## config.mk

```make
export PLATFORM = ihp-sg13g2
export DESIGN_NAME = alu_operand_entry
export DESIGN_NICKNAME = d
export VERILOG_FILES = /design/src/rtl/alu_operand_entry.sv
export SDC_FILE = /design/constraint.sdc
export NUM_CORES = 1
export LEC_CHECK = 0
export BUFFER_PORTS_ARGS = -buffer_cell sg13g2_buf_2
export CAP_MARGIN = 20
export CORE_UTILIZATION = 58
export CTS_CLUSTER_SIZE = 5
export DETAILED_ROUTE_END_ITERATION = 12
export PLACE_DENSITY = 0.86
export SETUP_SLACK_MARGIN = 0.4
export SLEW_MARGIN = 15
export SYNTH_ARGS = -nofsm -noshare
export SYNTH_HDL_FRONTEND = slang
export SYNTH_SLANG_ARGS = --single-unit
```

## constraint.sdc

```tcl
create_clock -name clk -period 3.1 [get_ports clk]
set_input_delay 0.775 -clock clk [delete_from_list [all_inputs] [get_ports clk]]
set_output_delay 0.775 -clock clk [all_outputs]
set_load 0.01 [all_outputs]
```

## src/rtl/alu_operand_entry.sv

```systemverilog
// Decimal operand/selector entry front end for the ALU: collects two 1-2 digit
// decimal operands and an op code, range-checks them, then issues with valid/ready.
module alu_operand_entry #(
    parameter int OPW  = 4,
    parameter int SELW = 2
) (
    input  logic            clk,
    input  logic            rst_n,
    input  logic            clear,
    input  logic [3:0]      digit_in,
    input  logic            digit_valid,
    input  logic            enter,
    input  logic [SELW-1:0] op_in,
    output logic [OPW-1:0]  alu_in1,
    output logic [OPW-1:0]  alu_in2,
    output logic [SELW-1:0] alu_selector,
    output logic            issue_valid,
    input  logic            issue_ready,
    output logic [6:0]      entry_value,
    output logic [1:0]      digit_count,
    output logic [1:0]      state,
    output logic            err
);

    localparam logic [31:0] MAXV = 32'((1 << OPW) - 1);

    typedef enum logic [1:0] {S_A = 2'b00, S_B = 2'b01, S_OP = 2'b10, S_ISSUE = 2'b11} state_t;

    typedef struct packed {
        logic [OPW-1:0]  a;
        logic [OPW-1:0]  b;
        logic [SELW-1:0] sel;
    } issue_t;

    state_t     state_q, state_d;
    issue_t     issue_q, issue_d;
    logic [6:0] acc_q, acc_d;
    logic [1:0] cnt_q, cnt_d;
    logic       err_q, err_d;
    logic       vld_q, vld_d;

    logic digit_ok, field_ok;

    assign digit_ok = (digit_in <= 4'd9) && (cnt_q != 2'd2);
    // Range check runs on the full accumulator, before truncation to OPW bits.
    assign field_ok = (cnt_q != 2'd0) && (32'(acc_q) <= MAXV);

    always_ff @(posedge clk or negedge rst_n) begin
        if (!rst_n) state_q <= S_A;
        else        state_q <= state_d;
    end

    always_comb begin
        state_d = state_q;
        if (clear) begin
            state_d = S_A;
        end else begin
            case (state_q)
                S_A:     if (enter && field_ok) state_d = S_B;
                S_B:     if (enter && field_ok) state_d = S_OP;
                S_OP:    if (enter) state_d = S_ISSUE;
                S_ISSUE: if (vld_q && issue_ready) state_d = S_A;
                default: state_d = S_A;
            endcase
        end
    end

    // Enter outranks a same-cycle digit: it commits the pre-digit accumulator.
    always_comb begin
        acc_d   = acc_q;
        cnt_d   = cnt_q;
        err_d   = err_q;
        vld_d   = vld_q;
        issue_d = issue_q;
        if (clear) begin
            acc_d = '0;
            cnt_d = '0;
            err_d = 1'b0;
            vld_d = 1'b0;
        end else begin
            case (state_q)
                S_A, S_B: begin
                    if (enter) begin
                        if (field_ok) begin
                            if (state_q == S_A) issue_d.a = acc_q[OPW-1:0];
                            else                issue_d.b = acc_q[OPW-1:0];
                            acc_d = '0;
                            cnt_d = '0;
                            err_d = 1'b0;
                        end else begin
                            err_d = 1'b1;
                        end
                    end else if (digit_valid) begin
                        if (digit_ok) begin
                            acc_d = acc_q * 7'd10 + {3'b000, digit_in};
                            cnt_d = cnt_q + 2'd1;
                            err_d = 1'b0;
                        end else begin
                            err_d = 1'b1;
                        end
                    end
                end
                S_OP: begin
                    if (enter) begin
                        issue_d.sel = op_in;
                        vld_d       = 1'b1;
                    end
                end
                S_ISSUE: if (vld_q && issue_ready) vld_d = 1'b0;
                default: ;
            endcase
        end
    end

    always_ff @(posedge clk or negedge rst_n) begin
        if (!rst_n) begin
            acc_q   <= '0;
            cnt_q   <= '0;
            err_q   <= 1'b0;
            vld_q   <= 1'b0;
            issue_q <= '0;
        end else begin
            acc_q   <= acc_d;
            cnt_q   <= cnt_d;
            err_q   <= err_d;
            vld_q   <= vld_d;
            issue_q <= issue_d;
        end
    end

    assign alu_in1      = issue_q.a;
    assign alu_in2      = issue_q.b;
    assign alu_selector = issue_q.sel;
    assign issue_valid  = vld_q;
    assign entry_value  = acc_q;
    assign digit_count  = cnt_q;
    assign state        = state_q;
    assign err          = err_q;

endmodule

```

# Word level (Yosys, flattened, before mapping)
# Cells that the tools add are included.
[word_totals]
output_inout_bits = 23
wordCells = 70
input_bits = 12
reg_bits = 23
[op_classes]
bitwise = 2
add_sub_neg = 2
reduce_logical = 18
multipliers = 1
n_lt_le_gt_ge = 2
mux = 28
n_eq_ne = 9
[ops]
columns = ["op", "n"]
rows = [
  ["$mux W7", 6],
  ["$mux W2", 11],
  ["$ne A3 B3 Y1 const B", 4],
  ["$reduce_and A5 Y1", 2],
  ["$mux W1", 9],
  ["$reduce_bool A3 Y1", 3],
  ["$pmux W2 S4", 1],
  ["$reduce_and A4 Y1", 2],
  ["$add A7 B4 Y7", 1],
  ["$le A7 B4 Y1 const B", 1],
  ["$mul A7 B3 Y6 const B", 1],
  ["$reduce_and A3 Y1", 2],
  ["$eq A2 B2 Y1 const B", 2],
  ["$le A4 B4 Y1 const B", 1],
  ["$logic_and A1 B1 Y1", 4],
  ["$reduce_bool A2 Y1", 2],
  ["$ne A3 B2 Y1 const B", 1],
  ["$add A2 B1 Y2 const B", 1],
  ["$eq A2 B1 Y1 const B", 1],
  ["$logic_not A2 Y1", 1],
  ["$ne A2 B2 Y1 const B", 1],
  ["$not A1 Y1", 2],
  ["$pmux W1 S2", 1],
  ["$reduce_and A2 Y1", 1],
  ["$reduce_or A2 Y1", 1],
]

# Longest topological paths before layout
# Gate-level depths: netlist of run 1.
[depth]
ltp_word = 7
mapped_depth = 8
ltp_nobuf = 6

# Worst setup path before layout of run 1
# No wires, ideal clock.
[synth_path]
kind = "input to register"
start = "in digit_in[2]"
end = "reg acc_q[6], in the netlist entry_value[6]"
arrival_ps = 1528
setup_time_ps = 125
path_buffers = 1
cell_stages = 7
setup_slack_ps = 1447
required_ps = 2975
path_cell_list = "buf_4 -> a21o_1 -> o21ai_1 -> nand3_1 -> a221oi_1 -> xor2_1 -> o21ai_1"
[synth_between]
elab_chain_len = 6
word_cells_on_any_way = 10
cone_classes = "add/sub (1); order compare (1); mux (5); reduce/logical (3)"
[synth_lines]
columns = ["element", "line_no", "text"]
rows = [
  ["start, declared", "10", "input logic [3:0] digit_in,"],
  ["$add A7 B4 Y7", "95", "acc_d = acc_q * 7'd10 + {3'b000, digit_in};"],
  ["$mux W7", "94", "if (digit_ok) begin"],
  ["$mux W7", "93", "end else if (digit_valid) begin"],
  ["$mux W7", "83", "if (enter) begin"],
  ["$mux W7", "81", "case (state_q)"],
  ["$mux W7", "75", "if (clear) begin"],
  ["end signal, assigned", "117", "acc_q <= '0;"],
  ["end signal, assigned", "123", "acc_q <= acc_d;"],
  ["end, declared", "37", "logic [6:0] acc_q, acc_d;"],
]
# Parallel ways exist; a longest one is shown, timed or not. The select of a mux whose other input is x is not followed.
# A chain may end at the register's enable or synchronous reset.

# Final worst setup path of run 1
[layout_path]
start = "in enter"
end = "reg acc_q[5], in the netlist entry_value[5]"
[layout_between]
elab_chain_len = 3
word_cells_on_any_way = 7
cone_classes = "eq/ne (1); mux (3); reduce/logical (3)"
[layout_lines]
columns = ["element", "line_no", "text"]
rows = [
  ["start, declared", "12", "input logic enter,"],
  ["$mux W7", "83", ""],
  ["$mux W7", "81", ""],
  ["$mux W7", "75", ""],
]
# Parallel ways exist; a longest one is shown, timed or not. The select of a mux whose other input is x is not followed.

==> impl_metrics.ini, run 1 <==
[timing]
fin_tns_setup_ns = 0
hold_violations = 0
finClkSkew_ns = 0.00857
drv_slew = 0
max_freq_ghz = 0.578
rsz0062_at_grt = no
setup_viol = 0
drv_fanout = 0
period_needed_ns = 1.73
worst_pin_slew_ns = 0.390
fin_crit_sh = 0.558
relSlewSlack = 0.845
holdWs_ns = 0.294

[finish]
final_common_cell = buf_2
n_fill_cell = 183
final_nets = 207
final_cell_mix = buf_2, dfrbpq_1, o21ai_1
drive_above_1_share = 0.227
antenna_cells = 0
area_growth_pct = 13.6

[synthesis]
ys_seq_area_frac = 0.458
syn_nets = 163
synth_comb_area_leader = simple AND/OR/NAND/NOR gates
synth_area_um2 = 2460
synthCells = 151
ys_types = 28
synthXorXnorAreaFrac = 0.0707
synth_warnings = 1
synthMuxAreaShare = 0.0663
synth.avg_cell_area_um2 = 16.3
synth-compound-area-share = 0.145
synth-simple-area-share = 0.203
ys_ff_latch = 23

[global_routing]
busiest_layer = Metal2
grtUsagemetal4 = 0
grt_max_degree = 9
grt_usage = 0.0694
grt.overflow.total = 0
grt_use_metal2 = 0.187
grt_antenna_before_repair = 0
grtUsagemetal3 = 0.102
grt_pass1_vias = 1167
grt_pass1_wl_um = 7490

[cts]
cts_setup_buffers = 0
cts_tree = done
clk_pin_slew_ns = 0.07
ctsResizeCount = 0
htreeDepth = 2
hold_buffers = 0
ctsLongestPathBuffers = 2
clock-sinks = 23
clock_latency_ns = 0.20
cts_inserted_buffers = 5
cts_root_buf = buf_2

[setup_path]
crit_path_start_kind = primary input
cp_slowest_stage_delay_ns = 0.35
arrival_ns = 1.79
crit_path_cell_trace = buf_2 > nand2b_1 > or4_2 > nand2_2 > nand4_1 > o21ai_1
cpMaxStageDelayCell = nand4_1
path_class = in -> reg
cp_max_fo = 8
cp.required_ns = 3.16
end_kind = register

[place]
dpl.hpwl_um = 3750
io_buffer_count = 34
gp_congestion = 0.490

[floorplan]
core_um2 = 3920
taps = 0
die_h_um = 100
die_w_um = 100
dieArea_um2 = 10000
start_util = 0.628
num_rows = 16
ios = 35

[route]
num_vias = 1203
drcViolationCount = 0
drt-total-wl_um = 4650
wl_per_cell_um = 24.0
drt-pass1-iter-count = 4
ant_nets = 0
vias_per_cell = 6.20
drt_iter0_drc = 102

[pwr]
power.leakage_uw = 0.0865
power_density_nw_per_um2 = 209
finalPower_uw = 584
ir_drop_mv = 1.69

[outcome]
outcome = completed

[run]
timing.max_cap.violations = 0

[worst_hold_path]
hp-class = reg -> reg
## logic make-up (layout without fill, tap and decap cells)
logic type                after synthesis  count (layout)
muxes                                   9               9
DFF                                    23              23
AOI/OAI and AO/OA                      36              36
xor gates and xnor gates               12              12
buffers and inverters                  14              57
and+or+nand+nor                        57              57
## state kept, by name, summed over array words and instances (netlist names)
name,count
err,1
alu_selector,2
alu_in1,4
issue_valid,1
entry_value,7
state,2
alu_in2,4
digit_count,2
## cell usage after synthesis
library cell | count | share of area
a21o_1 | 5 | 0.026
nand4_1 | 3 | 0.013
buf_4 | 3 | 0.018
a22oi_1 | 1 | 0.0044
a21oi_1 | 8 | 0.029
buf_8 | 1 | 0.0096
or2_1 | 2 | 0.0074
xor2_1 | 3 | 0.018
buf_2 | 4 | 0.015
nor2b_1 | 3 | 0.011
a221oi_1 | 2 | 0.012
and2_1 | 1 | 0.0037
buf_1 | 3 | 0.0088
nor3_1 | 3 | 0.011
nand3b_1 | 2 | 0.010
o21ai_1 | 20 | 0.074
inv_1 | 3 | 0.0066
nand2b_1 | 3 | 0.011
nor2_2 | 1 | 0.0044
nor2_1 | 9 | 0.027
or4_2 | 1 | 0.0066
nand2_2 | 3 | 0.013
mux2_1 | 9 | 0.066
nand3_1 | 8 | 0.029
dfrbpq_1 | 23 | 0.46
xnor2_1 | 9 | 0.053
nand2_1 | 17 | 0.050
nor4_1 | 1 | 0.0044
## power breakdown
part           total [uW]  switching, uW  internal [uW]
clock network        92.8           59.5           33.2
logic                69.0           38.9           30.1
registers             423           6.89            416
## final timing paths
path	from	end	slack (ns)	cells after the start
max	enter	entry_value[5]	1.37	6
min	alu_in1[2]	alu_in1[2]	0.29	2
max reg2reg	entry_value[1]	entry_value[6]	1.80	7
min reg2reg	alu_in1[2]	alu_in1[2]	0.29	2
max in group asynchronous	rst_n	alu_in2[2]	1.82	3
min in group asynchronous	rst_n	digit_count[0]	0.78	1
## metrics by stage
| stage | utilization | instances | cell area (um^2) | setup slack [ns] |
|---|---|---|---|---|
| final | 0.714 | 194 | 2800 | 1.37 |
| after global routing | 0.714 | 194 | 2800 | 1.28 |
| after CTS | 0.714 | 194 | 2800 | 1.41 |
| after detailed placement | 0.701 | 188 | 2750 | 1.19 |
| after global placement | 0.701 | 188 | 2750 | 1.21 |
| after floorplan | - | 151 | 2460 | 1.45 |
## metal layers
metal   share of wire  wire [um]  vias up
Metal3           0.42       1940       41
Metal5         0.0011          5        -
Metal2           0.55       2540      534
Metal1              -          -      626
Metal4          0.035        163        2
## critical path, delay by kind of cell
family | cells | cell delay (ns)
AO/OA/AOI/OAI | 1 | 0.18
buffers and inverters | 1 | 0.10
AND/OR/NAND/NOR | 4 | 0.74
## area by class of cell
class	count	area (um^2)	share of cell area
inverter	3	16.3	0.00584
timing repair buffer	48	410	0.147
clock inverter	1	5.44	0.00195
sequential	23	1130	0.403
multi-input combinational	114	1190	0.427
clock buffer	5	45.4	0.0162
Note: power is estimated with default switching activity, not from simulation.
==> run 2: changes to the inputs <==
--- a/config.mk
+++ b/config.mk
@@ -5,12 +5,13 @@
 export SDC_FILE = /design/constraint.sdc
 export NUM_CORES = 1
 export LEC_CHECK = 0
+export ABC_AREA = 1
 export BUFFER_PORTS_ARGS = -buffer_cell sg13g2_buf_2
 export CAP_MARGIN = 20
-export CORE_UTILIZATION = 58
+export CORE_UTILIZATION = 47
 export CTS_CLUSTER_SIZE = 5
 export DETAILED_ROUTE_END_ITERATION = 12
-export PLACE_DENSITY = 0.86
+export PLACE_DENSITY = 0.76
 export SETUP_SLACK_MARGIN = 0.4
 export SLEW_MARGIN = 15
 export SYNTH_ARGS = -nofsm -noshare
==> constraint.sdc (replaced) <==
create_clock -name clk -period 1.4 [get_ports clk]
set_input_delay 0.35 -clock clk [delete_from_list [all_inputs] [get_ports clk]]
set_output_delay 0.35 -clock clk [all_outputs]
set_load 0.01 [all_outputs]
==> impl_metrics.ini, run 2 <==
[outcome]
outcome = completed

[finish]
largest_reg_flops = 7
final_cell_mix = buf_2, buf_1, o21ai_1
final_common_cell = buf_2
antenna_cells = 0
final_nets = 229
area_growth_pct = 33.7
drive_above_1_share = 0.361

[synthesis]
yosys.area.top_type = dfrbpq_1
synth_warnings = 1
ys_types = 22
ys_seq_area_frac = 0.516
synthTopCellsByArea = dfrbpq_1, o21ai_1, nand2_1
synth.most_common_cell = nand2_1
synthCells = 141
synth_top_cells_by_count = nand2_1, dfrbpq_1, o21ai_1, inv_1
synth_area_um2 = 2180
synth_top_flop_cell = dfrbpq_1
synth.avg_cell_area_um2 = 15.5
syn_nets = 153
yosys.area.top_type_share = 0.516
ys_ff_latch = 23

[setup_path]
arrival_ns = 1.23
critical_path.endpoint = entry_value[5]
r2r-end = entry_value[5]
cp_max_fo = 8
cpMaxStageDelayCell = dfrbpq_2
path_class = reg -> reg
r2r_start = digit_count[0]
crit_path_cell_trace = inv_4 > nand2_2 > and2_1 > nand3_1 > nand3b_1 > nand2_2 > nor2b_2 > buf_8 > nand3_1 > o21ai_1
critical_path_depth = 10
critical_path_buf_inv_count = 2
cp_slowest_stage_delay_ns = 0.22
crit_path_start_kind = register
worst_r2r_path_depth = 10
crit_family = simple AND/OR/NAND/NOR gates
cp.required_ns = 1.48
end_kind = register
timing.critical_path.from = digit_count[0]
reg2reg_slack_ns = 0.25

[floorplan]
start_util = 0.502
dieArea_um2 = 10600
die_h_um = 103
ios = 35
core_um2 = 4350
num_rows = 17
taps = 0
die_w_um = 103

[timing]
drv_slew = 0
fin_crit_sh = 0.821
holdWs_ns = 0.300
relSlewSlack = 0.905
period_needed_ns = 1.15
drv_fanout = 0
hold_violations = 0
finClkSkew_ns = 0.00786
rsz0062_at_grt = yes
max_freq_ghz = 0.870
setup_viol = 0
fin_tns_setup_ns = 0
worst_pin_slew_ns = 0.239

[route]
dr_wl_metal3_um = 2020
drt-pass1-iter-count = 4
wl_metal4_um = 171
wirelength_metal2_um = 2980
num_vias = 1237
ant_nets = 0
vias_per_cell = 5.73
drcViolationCount = 0
drt_iter0_drc = 84
drt-total-wl_um = 5180
wl_per_cell_um = 24.0

[pwr]
ir_drop_mv = 4.41
power_density_nw_per_um2 = 808
power.leakage_uw = 0.108
finalPower_uw = 2360

[global_routing]
grt.overflow.total = 0
grt_pass1_vias = 1152
grt_pass1_wl_um = 7650
grt_usage = 0.0654
grt_max_degree = 9
grt_antenna_before_repair = 0

[cts]
cts_root_buf = buf_2
htreeDepth = 2
clock-sinks = 23
ctsLongestPathBuffers = 2
cts_tree = done
cts_inserted_buffers = 5
clock_latency_ns = 0.21
clk_pin_slew_ns = 0.07

[place]
gp_congestion = 0.480
dpl.hpwl_um = 3490
io_buffer_count = 34

[worst_hold_path]
hp-start = alu_in1[2]
hp-class = reg -> reg

[run]
timing.max_cap.violations = 0
-- run 2: changes by cell type after synthesis, sizes merged, moves of 3 or more --
cell    before  now
o21ai       20   23
buf         11    1
nand4        3    0
inv          3   14
nand2       20   32
nand2b       3    7
a21oi        8    5
mux2         9    2
a21o         5    1
-- run 2: worst register-to-register path: cells and delay by family, from the launching register on --
family / cells / stage delay [ns]
flops: 1 / 0.22
compound gates: 1 / 0.06
simple gates: 7 / 0.62
buf+inv: 2 / 0.14
-- run 2: worst min path at each step --
| stage | to | slack [ns] | cells after the start |
|---|---|---|---|
| final | alu_in1[2] | 0.30 | 2 |
| after global routing | entry_value[0] | 0.31 | 3 |
| after CTS | alu_in1[2] | 0.30 | 2 |
| after detailed placement | alu_in2[0] | 0.29 | 2 |
| after global placement | alu_in1[2] | 0.28 | 2 |
| after floorplan | alu_in1[0] | 0.29 | 2 |
-- run 2: logic make-up (layout without fill, tap and decap cells) --
group / after synthesis / in the layout / synth area share
compound gates: 29 / 29 / 0.122
buf+inv: 15 / 90 / 0.0441
flops: 23 / 23 / 0.516
simple gates: 64 / 64 / 0.248
mux: 2 / 2 / 0.0166
xor+xnor: 8 / 8 / 0.0532
-- run 2: metal layers --
layer,share of wire,up-vias,global-route usage
Metal3,0.39,46,0.0896
Metal2,0.58,561,0.182
Metal5,0,-,0
Metal4,0.033,0,0.00276
Metal1,-,630,-
-- run 2: area by class of cell --
cell class	count	area [um^2]
repair buffers	70	622
fillers	218	1430
inverters	14	98.0
clock buffers	5	45.4
flip-flops and latches	23	1140
multi-input cells	103	1000
clock inverters	1	5.44
-- run 2: power by group --
part           switching [uW]  internal (uW)  total [uW]
combinational             458            399         858
clock                     142           73.8         216
sequential               97.2           1190        1280
-- run 2: metrics by stage --
step	area (um^2)	worst slack, ns	cells	util
final	2920	0.250	216	0.671
after global routing	2920	0.203	216	0.671
after CTS	2710	0.336	199	0.622
after detailed placement	2530	0.168	179	0.581
after global placement	2530	0.149	179	0.581
after floorplan	2190	0.348	141	-
-- run 2: repair_timing --
item | CTS | global route
setup buffers | 14 | 17
endpoints found under the setup margin | 15 | 21
gates resized for setup | 11 | 18
pin swaps | 7 | 17
hold buffers | 0 | 0
==> run 3: changes to the inputs <==
==> constraint.sdc (replaced) <==
create_clock -name clk -period 0.95 [get_ports clk]
set_input_delay 0.2375 -clock clk [delete_from_list [all_inputs] [get_ports clk]]
set_output_delay 0.2375 -clock clk [all_outputs]
set_load 0.01 [all_outputs]
==> impl_metrics.ini, run 3 (same netlist as run 2, synthesis figures left out) <==
[route]
num_vias = 1348
vias_per_cell = 5.11
wl_per_cell_um = 20.3
drcViolationCount = 0
drt-total-wl_um = 5360
drt_iter0_drc = 76
drt-pass1-iter-count = 4
ant_nets = 0

[setup_path]
cp.required_ns = 1.04
crit_path_start_kind = register
end_kind = register
path_class = reg -> reg
cp_max_fo = 5
timing.critical_path.from = entry_value[0]
arrival_ns = 1.21
worst_r2r_path_depth = 8
r2r_start = entry_value[0]
reg2reg_slack_ns = -0.16

[floorplan]
taps = 0
dieArea_um2 = 10600
core_um2 = 4350
die_w_um = 103
die_h_um = 103
start_util = 0.502
num_rows = 17
ios = 35

[cts]
hold_buffers = 0
ctsLongestPathBuffers = 2
clk_pin_slew_ns = 0.08
cts_inserted_buffers = 5
cts_root_buf = buf_2
clock-sinks = 23
cts_tree = done
htreeDepth = 2
clock_latency_ns = 0.20

[timing]
period_needed_ns = 1.11
fin_crit_sh = 1.17
setup_viol = 20
finClkSkew_ns = 0.0113
relSlewSlack = 0.933
max_freq_ghz = 0.898
hold_violations = 0
setup_slack_ns = -0.163
drv_fanout = 0
holdWs_ns = 0.206
rsz0062_at_grt = yes
drv_slew = 0
worst_pin_slew_ns = 0.168
fin_tns_setup_ns = -1.57

[pwr]
power.leakage_uw = 0.0853
ir_drop_mv = 8.90
power_density_nw_per_um2 = 1140

[place]
dpl.hpwl_um = 3690
io_buffer_count = 34
gp_congestion = 0.491

[worst_hold_path]
hp-start = digit_in[0]
hp-class = in -> reg
holdPathStages = 3

[finish]
area_growth_pct = 58.4
largest_reg_flops = 7
final_nets = 276
final_cell_mix = buf_1, buf_2, o21ai_1
drive_above_1_share = 0.348
antenna_cells = 0
final_common_cell = buf_1

[run]
timing.max_cap.violations = 0

[outcome]
violations = setup timing
outcome = finished with violations

[global_routing]
grt_usage = 0.0697
grt_max_degree = 9
grt_pass1_vias = 1363
grt_antenna_before_repair = 0
grt.overflow.total = 0
grt_pass1_wl_um = 8270
[run 3: changes by cell type in the layout (fill, tap and decap cells not counted)]
cell,delta
inv_2,+3
a21o_2,+1
inv_1,-1
buf_2,-3
a21o_1,-1
buf_1,+39
dfrbpq_2,+4
nor2_1,-2
nor2_2,+2
dfrbpq_1,-4
buf_8,+12
inv_4,-2
nand2_2,-3
nand2_1,+3
[run 3: area by class of cell]
| type | instances | area [um^2] |
|---|---|---|
| Timing Repair Buffer | 117 | 1150 |
| Sequential cell | 23 | 1150 |
| Multi-Input combinational cell | 103 | 1000 |
| Fill cell | 186 | 893 |
| Inverter | 14 | 92.5 |
| Clock buffer | 6 | 52.6 |
| Clock inverter | 1 | 5.44 |
[run 3: critical path: stages (launching register included)]
cell and delay, ns:
dfrbpq_2 0.24, nand2_2 0.06, o21ai_1 0.13, xnor2_1 0.14
nand3_1 0.18, nand2_1 0.10, nand2_1 0.07, nand3_1 0.04
nand2_1 0.05
[run 3: timing repair]
action                                  in CTS  in global routing
gates cloned                                 0                  0
setup buffers                               27                 12
pin swaps                                   10                 11
resized for setup                           22                 16
endpoints found under the setup margin      46                 46
[run 3: report_power, final]
| group | switching [uW] | internal [uW] |
|---|---|---|
| sequential | 150 | 1760 |
| clock | 207 | 121 |
| combinational | 743 | 945 |
| total | 1100 | 2830 |
[run 3: per-layer routing]
layer | GRT usage | wire length (um) | up-vias
Metal5 | 0 | 0 | -
Metal4 | 0 | 134 | 0
Metal3 | 0.0975 | 2080 | 23
Metal2 | 0.195 | 3140 | 600
Metal1 | - | - | 725
[run 3: worst paths after layout]
| path | to |
|---|---|
| setup / recovery | entry_value[6] |
| hold / removal | entry_value[0] |
| setup reg to reg | entry_value[6] |
| hold reg to reg | issue_valid |
| max in group asynchronous | entry_value[1] |
| min in group asynchronous | alu_in1[0] |
[run 3: through the flow]
step | setup slack, ns | instance area, um^2 | instances | utilization | power (uW)
global route | -0.306 | 3460 | 264 | 0.795 | 4140
floorplan | 0.00825 | 2210 | 141 | - | 2490
CTS | -0.0831 | 3270 | 252 | 0.752 | 3740
finish | -0.163 | 3460 | 264 | 0.795 | 3930
detailed placement | -0.160 | 2850 | 218 | 0.656 | 3060
global placement | -0.122 | 2850 | 218 | 0.656 | 3010
